[src/rtl/gtwizard_0_check_pkg.sv]
// Shared types and widths for the GT link check sequencer.
package gtwizard_0_check_pkg;

  localparam int TIMER_W = 24;
  localparam int ERR_W   = 16;

  typedef enum logic [2:0] {
    ST_IDLE      = 3'd0,
    ST_GT_RST    = 3'd1,
    ST_WAIT_GT   = 3'd2,
    ST_CHK_RST   = 3'd3,
    ST_WAIT_LOCK = 3'd4,
    ST_RUN       = 3'd5,
    ST_DONE      = 3'd6
  } chk_state_e;

  // Error total accumulate that pins at all-ones instead of wrapping.
  function automatic logic [ERR_W-1:0] sat_add(input logic [ERR_W-1:0] a, input logic [7:0] b);
    logic [ERR_W:0] s;
    s = {1'b0, a} + {{(ERR_W-7){1'b0}}, b};
    return s[ERR_W] ? {ERR_W{1'b1}} : s[ERR_W-1:0];
  endfunction

endpackage

[src/rtl/gtwizard_0_check_timer.sv]
// Shared down-timer: load a value, count to zero, flag zero as expired.
module gtwizard_0_check_timer
  import gtwizard_0_check_pkg::*;
(
  input  logic               clk_i,
  input  logic               rst_i,
  input  logic               load_i,
  input  logic [TIMER_W-1:0] value_i,
  output logic               expired_o
);

  logic [TIMER_W-1:0] cnt_q;

  // Reload wins; otherwise count down and park at zero.
  always_ff @(posedge clk_i or posedge rst_i) begin
    if (rst_i)               cnt_q <= '0;
    else if (load_i)         cnt_q <= value_i;
    else if (cnt_q != '0)    cnt_q <= cnt_q - 1'b1;
  end

  assign expired_o = (cnt_q == '0);

endmodule

[src/rtl/gtwizard_0_gt_check_sequencer.sv]
// GT RX bring-up and link check sequencer: resets the GT and frame checker,
// waits for lock, runs a timed error-count window, retries on failure.
module gtwizard_0_gt_check_sequencer
  import gtwizard_0_check_pkg::*;
#(
  parameter int GT_RESET_CYCLES    = 16,
  parameter int CHECK_RESET_CYCLES = 8,
  parameter int LOCK_TIMEOUT       = 65536,
  parameter int TEST_CYCLES        = 1000000,
  parameter int MAX_RETRIES        = 3,
  parameter int ERROR_THRESHOLD    = 0
) (
  input  logic             USER_CLK,
  input  logic             SYSTEM_RESET,
  input  logic             START_IN,
  input  logic             ABORT_IN,
  input  logic             GT_RESET_DONE_IN,
  input  logic             TRACK_DATA_IN,
  input  logic [7:0]       ERROR_COUNT_IN,
  output logic             GT_RX_RESET_OUT,
  output logic             CHECK_RESET_OUT,
  output logic             BUSY_OUT,
  output logic             DONE_OUT,
  output logic             PASS_OUT,
  output logic [3:0]       ATTEMPT_COUNT_OUT,
  output logic [ERR_W-1:0] ERROR_TOTAL_OUT,
  output logic [2:0]       STATE_OUT
);

  // Timer holds N-1 on entry so a state with an N-cycle budget spends N cycles.
  localparam logic [TIMER_W-1:0] GT_LD   = TIMER_W'(GT_RESET_CYCLES - 1);
  localparam logic [TIMER_W-1:0] CHK_LD  = TIMER_W'(CHECK_RESET_CYCLES - 1);
  localparam logic [TIMER_W-1:0] LOCK_LD = TIMER_W'(LOCK_TIMEOUT - 1);
  localparam logic [TIMER_W-1:0] RUN_LD  = TIMER_W'(TEST_CYCLES - 1);

  chk_state_e         state_q, state_d;
  // One extra bit so MAX_RETRIES=15 can reach a 16th attempt without wrapping.
  logic [4:0]         att_q, att_d;
  logic [7:0]         prev_q;
  logic [7:0]         delta;
  logic [ERR_W-1:0]   tot_run;
  logic               fail, pass_d;
  logic               tmr_load, tmr_exp;
  logic [TIMER_W-1:0] tmr_val;

  gtwizard_0_check_timer u_timer (
    .clk_i     (USER_CLK),
    .rst_i     (SYSTEM_RESET),
    .load_i    (tmr_load),
    .value_i   (tmr_val),
    .expired_o (tmr_exp)
  );

  // Next-state decision, attempt bookkeeping and timer reload on every state change.
  always_comb begin
    delta   = ERROR_COUNT_IN - prev_q;
    tot_run = sat_add(ERROR_TOTAL_OUT, delta);
    state_d = state_q;
    fail    = 1'b0;
    pass_d  = 1'b0;
    case (state_q)
      ST_IDLE:      if (START_IN) state_d = ST_GT_RST;
      ST_GT_RST:    if (tmr_exp) state_d = ST_WAIT_GT;
      ST_WAIT_GT:   if (GT_RESET_DONE_IN) state_d = ST_CHK_RST;
      ST_CHK_RST:   if (tmr_exp) state_d = ST_WAIT_LOCK;
      ST_WAIT_LOCK: if (TRACK_DATA_IN) state_d = ST_RUN;
                    else if (tmr_exp) fail = 1'b1;
      // Failure outranks the window end landing on the same cycle.
      ST_RUN:       if (!TRACK_DATA_IN || 32'(tot_run) > ERROR_THRESHOLD) fail = 1'b1;
                    else if (tmr_exp) begin
                      state_d = ST_DONE;
                      pass_d  = 1'b1;
                    end
      ST_DONE:      if (!START_IN) state_d = ST_IDLE;
      default:      state_d = ST_IDLE;
    endcase
    if (fail) state_d = (32'(att_q) <= MAX_RETRIES) ? ST_GT_RST : ST_DONE;
    if (ABORT_IN && state_q != ST_IDLE && state_q != ST_DONE) begin
      state_d = ST_DONE;
      pass_d  = 1'b0;
      fail    = 1'b0;
    end

    att_d = att_q;
    if (state_q == ST_IDLE && state_d == ST_GT_RST) att_d = 5'd1;
    else if (fail && state_d == ST_GT_RST)          att_d = att_q + 5'd1;

    tmr_load = (state_d != state_q);
    case (state_d)
      ST_GT_RST:    tmr_val = GT_LD;
      ST_CHK_RST:   tmr_val = CHK_LD;
      ST_WAIT_LOCK: tmr_val = LOCK_LD;
      ST_RUN:       tmr_val = RUN_LD;
      default:      tmr_val = '0;
    endcase
  end

  // State plus all outputs, each registered from the decided next state.
  always_ff @(posedge USER_CLK or posedge SYSTEM_RESET) begin
    if (SYSTEM_RESET) begin
      state_q           <= ST_IDLE;
      att_q             <= '0;
      prev_q            <= '0;
      GT_RX_RESET_OUT   <= 1'b0;
      CHECK_RESET_OUT   <= 1'b1;
      BUSY_OUT          <= 1'b0;
      DONE_OUT          <= 1'b0;
      PASS_OUT          <= 1'b0;
      ATTEMPT_COUNT_OUT <= '0;
      ERROR_TOTAL_OUT   <= '0;
    end else begin
      state_q           <= state_d;
      att_q             <= att_d;
      ATTEMPT_COUNT_OUT <= (att_d > 5'd15) ? 4'hF : att_d[3:0];
      GT_RX_RESET_OUT   <= (state_d == ST_GT_RST);
      CHECK_RESET_OUT   <= !(state_d == ST_WAIT_LOCK || state_d == ST_RUN);
      BUSY_OUT          <= (state_d != ST_IDLE && state_d != ST_DONE);
      if (state_q == ST_IDLE && state_d == ST_GT_RST) begin
        DONE_OUT <= 1'b0;
        PASS_OUT <= 1'b0;
      end
      if (state_q != ST_DONE && state_d == ST_DONE) begin
        DONE_OUT <= 1'b1;
        PASS_OUT <= pass_d;
      end
      // Baseline the checker counter on RUN entry, then integrate deltas.
      if (state_q == ST_WAIT_LOCK && state_d == ST_RUN) begin
        prev_q          <= ERROR_COUNT_IN;
        ERROR_TOTAL_OUT <= '0;
      end else if (state_q == ST_RUN) begin
        prev_q          <= ERROR_COUNT_IN;
        ERROR_TOTAL_OUT <= tot_run;
      end
    end
  end

  assign STATE_OUT = state_q;

endmodule

[config.mk]
export PLATFORM = asap7
export DESIGN_NAME = gtwizard_0_gt_check_sequencer
export DESIGN_NICKNAME = d
export VERILOG_FILES = /design/src/rtl/gtwizard_0_check_pkg.sv /design/src/rtl/gtwizard_0_check_timer.sv /design/src/rtl/gtwizard_0_gt_check_sequencer.sv
export SDC_FILE = /design/constraint.sdc
export NUM_CORES = 1
export LEC_CHECK = 0
export BUFFER_PORTS_ARGS = -buffer_cell BUFx2_ASAP7_75t_R
export CAP_MARGIN = 20
export CORE_AREA = 1 1 13.8 14
export CORNER = BC
export DETAILED_ROUTE_END_ITERATION = 7
export DIE_AREA = 0 0 14.8 15
export GPL_TIMING_DRIVEN = 0
export HOLD_SLACK_MARGIN = 6.0
export PLACE_DENSITY = 0.74
export SLEW_MARGIN = 5
export SYNTH_ARGS = -nofsm -noshare
export SYNTH_HDL_FRONTEND = slang
export SYNTH_HIERARCHICAL = 1
export SYNTH_MINIMUM_KEEP_SIZE = 0
export SYNTH_SLANG_ARGS = --single-unit
[constraint.sdc]
# times in ps, capacitances in fF
create_clock -name USER_CLK -period 1202 [get_ports USER_CLK]
set_input_delay 240.4 -clock USER_CLK [delete_from_list [all_inputs] [get_ports USER_CLK]]
set_output_delay 240.4 -clock USER_CLK [all_outputs]
set_load 1 [all_outputs]
==> metrics.cfg <==
[outcome]
status=finished, final reports clean

[clock_network]
postCtsHoldBufs=0
clock_sinks=65
h-tree-depth=3
cts_root_buffer=BUFx4
clock_latency_ps=48
cts_resized=0
cts_buffer_depth=2
cts_tree=built
cts_post_setup_buffers_inserted=0
clk_pin_slew_worst_paths_ps=17
cts_made_buffers=9

[placement]
io_buffer_count=37
dp_slack_ps=361
hpwlAfterDp_um=1150
place_congestion=0.551
place_area_sq_um=84.1

[drt]
via_count=5493
m2_length_um=557
drt_iter0_drc=152
m4WireLength_um=112
dr.pass1.iters=2
remaining_drc_errors=0
detail-route-antenna-nets=0
wl_per_cell_um=1.96
routed-wl-m3_um=796
routed_via_density=7.14
wl_um=1510

[finish]
drive_above_1_share=0.381
final_cell_mix=65 x DFFASRHQNx1, 65 x TIEHIx1, 61 x BUFx2, 53 x INVx1, 38 x AO21x1
final.fill_count=836
fin_nets=688
post-route-util=0.532
antennaDiodeCount=0
fin_area_sq_um=86.0
area_growth_pct=14.2
multi_input_area_sq_um=45.3
seqCellArea_sq_um=24.6

[hold_path]
hold_path.class=flip-flop to flip-flop
hold_depth=1
hold_start=ERROR_TOTAL_OUT[1]
hold_end=ERROR_TOTAL_OUT[1]

[timing]
rsz0062_at_grt=false
setup_ws_ps=404
tns_ps=0
hold_ws_ps=38.4
setup_viol=0
max_slew_margin=0.540
fin_worst_skew_ps=3.53
post-route-min-period_ps=798
fmax_mhz=1250
slew_viol_final=0
max_slew.worst_pin.slew_ps=147
fin_crit_sh=0.664
hold_viol_final=0

[power_and_ir_drop]
power.leakage_nw=48.8
power.density_mw_per_mm2=8460
irDropWorstVdd_v=0.00176

[setup_path]
startpoint=ERROR_COUNT_IN[0]
cp.arrival_ps=831
worst_path_most_repeated_cell=FAx1
crit_slowest_cell=FAx1
cpPeakStageDelay_ps=49
reg2reg_slack_ps=554
worstSetupStartpointType=primary input
rr_startpoint=prev_q[1]
required_ps=1236
rr_endpoint=u_timer/cnt_q[12]
worst_setup_path_end_kind=flip-flop
worstPathCellList=BUFx2 > NOR2x1 > FAx1 > FAx1 > INVx1 > FAx1 > AND2x2 > OR5x1 > AND5x1 > MAJx2 > OR3x2 > AO221x1 > AO21x2 > XNOR2x1 > OR5x1 > OA21x2 > OA211x2 > BUFx3 > XNOR2x1 > OR3x1 > INVx1 > BUFx2 > AND2x2 > AO22x1
crit_fanout=10
path_buf_inv=5
criticalPathCategory=primary input to flip-flop
critPathTopFamily=simple AND/OR/NAND/NOR gates
reg2reg_depth=24

[floorplanning]
core_region_area_sq_um=162
die-area_sq_um=222
dieWidth_um=14.8
placementRows=47
die_h_um=15
start_util=0.466
ios=42

[global_routing]
grt_pass1_vias=5097
overflow=0
grt_use_total=0.0847
grt_max_degree=25
grt_pass1_wl_um=2440

[logic_synthesis]
synth_area_per_cell_sq_um=0.136
async_reset_ff_frac=1.00
synth_cell_type_count=49
ys_ff_latch=65
syn_inst=552
yosysSeqAreaShare=0.327
yosys_most_used_dff=DFFASRHQNx1
synth_area_sq_um=75.3
yosysWarnings=33

[flow_run]
drv_cap=0

[per-stage QoR]
step           power, mW  instances
6_report           0.727        769
2_1_floorplan      0.607        620
3_3_place_gp       0.658        751
3_5_place_dp       0.666        753
5_1_grt            0.754        769
4_1_cts            0.727        769
[power by group]
group	switching [mW]	leakage [nW]	total [mW]	internal [mW]
clock	0.0338	1.30	0.0612	0.0273
sequential	0.0258	7.12	0.141	0.115
combinational	0.260	40.4	0.525	0.266
[cells by family after synthesis]
| family | after synthesis | share of synthesized area |
|---|---|---|
| other | 3 | 0.00174 |
| AOI/OAI and AO/OA | 159 | 0.252 |
| buffers and inverters | 86 | 0.0689 |
| DFF | 65 | 0.327 |
| adders and majority gates | 8 | 0.0178 |
| xor gates and xnor gates | 45 | 0.0970 |
| and+or+nand+nor | 186 | 0.235 |
[Yosys cell counts, types with 3 or more instances]
| cell type | number | area share |
|---|---|---|
| FAx1 | 4 | 0.011 |
| AO221x1 | 5 | 0.0097 |
| AOI211x1 | 4 | 0.0093 |
| OR5x1 | 5 | 0.0077 |
| DFFASRHQNx1 | 65 | 0.33 |
| AND3x1 | 24 | 0.028 |
| OR2x2 | 23 | 0.027 |
| NOR2x1 | 28 | 0.033 |
| MAJx2 | 4 | 0.0070 |
| AO21x2 | 7 | 0.0095 |
| INVx1 | 53 | 0.031 |
| XNOR2x2 | 33 | 0.070 |
| OAI21x1 | 19 | 0.029 |
| OR3x1 | 16 | 0.019 |
| XNOR2x1 | 6 | 0.014 |
| AND2x2 | 34 | 0.040 |
| NAND3x1 | 4 | 0.0085 |
| AO32x1 | 3 | 0.0046 |
| XOR2x2 | 6 | 0.013 |
| AND4x1 | 13 | 0.018 |
| OA21x2 | 18 | 0.024 |
| AO21x1 | 38 | 0.044 |
| NAND2x1 | 18 | 0.021 |
| AOI22x1 | 4 | 0.0077 |
| BUFx3 | 4 | 0.0046 |
| AND4x2 | 4 | 0.0062 |
| BUFx6f | 5 | 0.0097 |
| AND5x1 | 7 | 0.011 |
| OA211x2 | 23 | 0.036 |
| AO211x2 | 4 | 0.012 |
| AO22x1 | 8 | 0.014 |
| AOI21x1 | 13 | 0.020 |
| BUFx2 | 23 | 0.022 |
| OR4x1 | 6 | 0.0081 |
[flip-flops by register name (all words and copies together) (netlist names), 3 cells and up]
| signal | count |
|---|---|
| ATTEMPT_COUNT_OUT | 4 |
| u_timer/cnt_q | 24 |
| att_q | 5 |
| STATE_OUT | 3 |
| prev_q | 8 |
| ERROR_TOTAL_OUT | 16 |
[metal layers]
| metal | track usage | vias to the layer above | part of all wire |
|---|---|---|---|
| M7 | 0 | - | 0 |
| M6 | 0 | 0 | 0 |
| M5 | 0.0262 | 0 | 0.026 |
| M4 | 0.0170 | 37 | 0.074 |
| M3 | 0.178 | 270 | 0.53 |
| M2 | 0.191 | 3096 | 0.37 |
| M1 | - | 2090 | - |
[area by class of cell]
cell class	instances	area share
multi-input combinational	398	0.527
sequential	65	0.287
timing repair buffer	39	0.0361
tie	71	0.0361
buffer	33	0.0334
tap	94	0.0319
inverter	53	0.0270
clock buffer	11	0.0142
clock inverter	5	0.00763
[worst max path at each step]
stage,end,slack (ps),cells past startpoint
finish,u_timer/cnt_q[12],404,24
global route,u_timer/cnt_q[12],387,26
CTS,u_timer/cnt_q[12],410,24
detailed placement,u_timer/cnt_q[12],361,24
global placement,u_timer/cnt_q[12],365,24
floorplan,u_timer/cnt_q[12],424,23
[worst register-to-register path: cells and delay by family, from the launching register on]
family | cells | stage delay [ps]
AOI/OAI and AO/OA | 5 | 131
buffers and inverters | 6 | 106
and+or+nand+nor | 7 | 209
adders and majority gates | 4 | 118
DFF | 1 | 40
xor gates and xnor gates | 2 | 32
(Power assumes the default switching activity.)
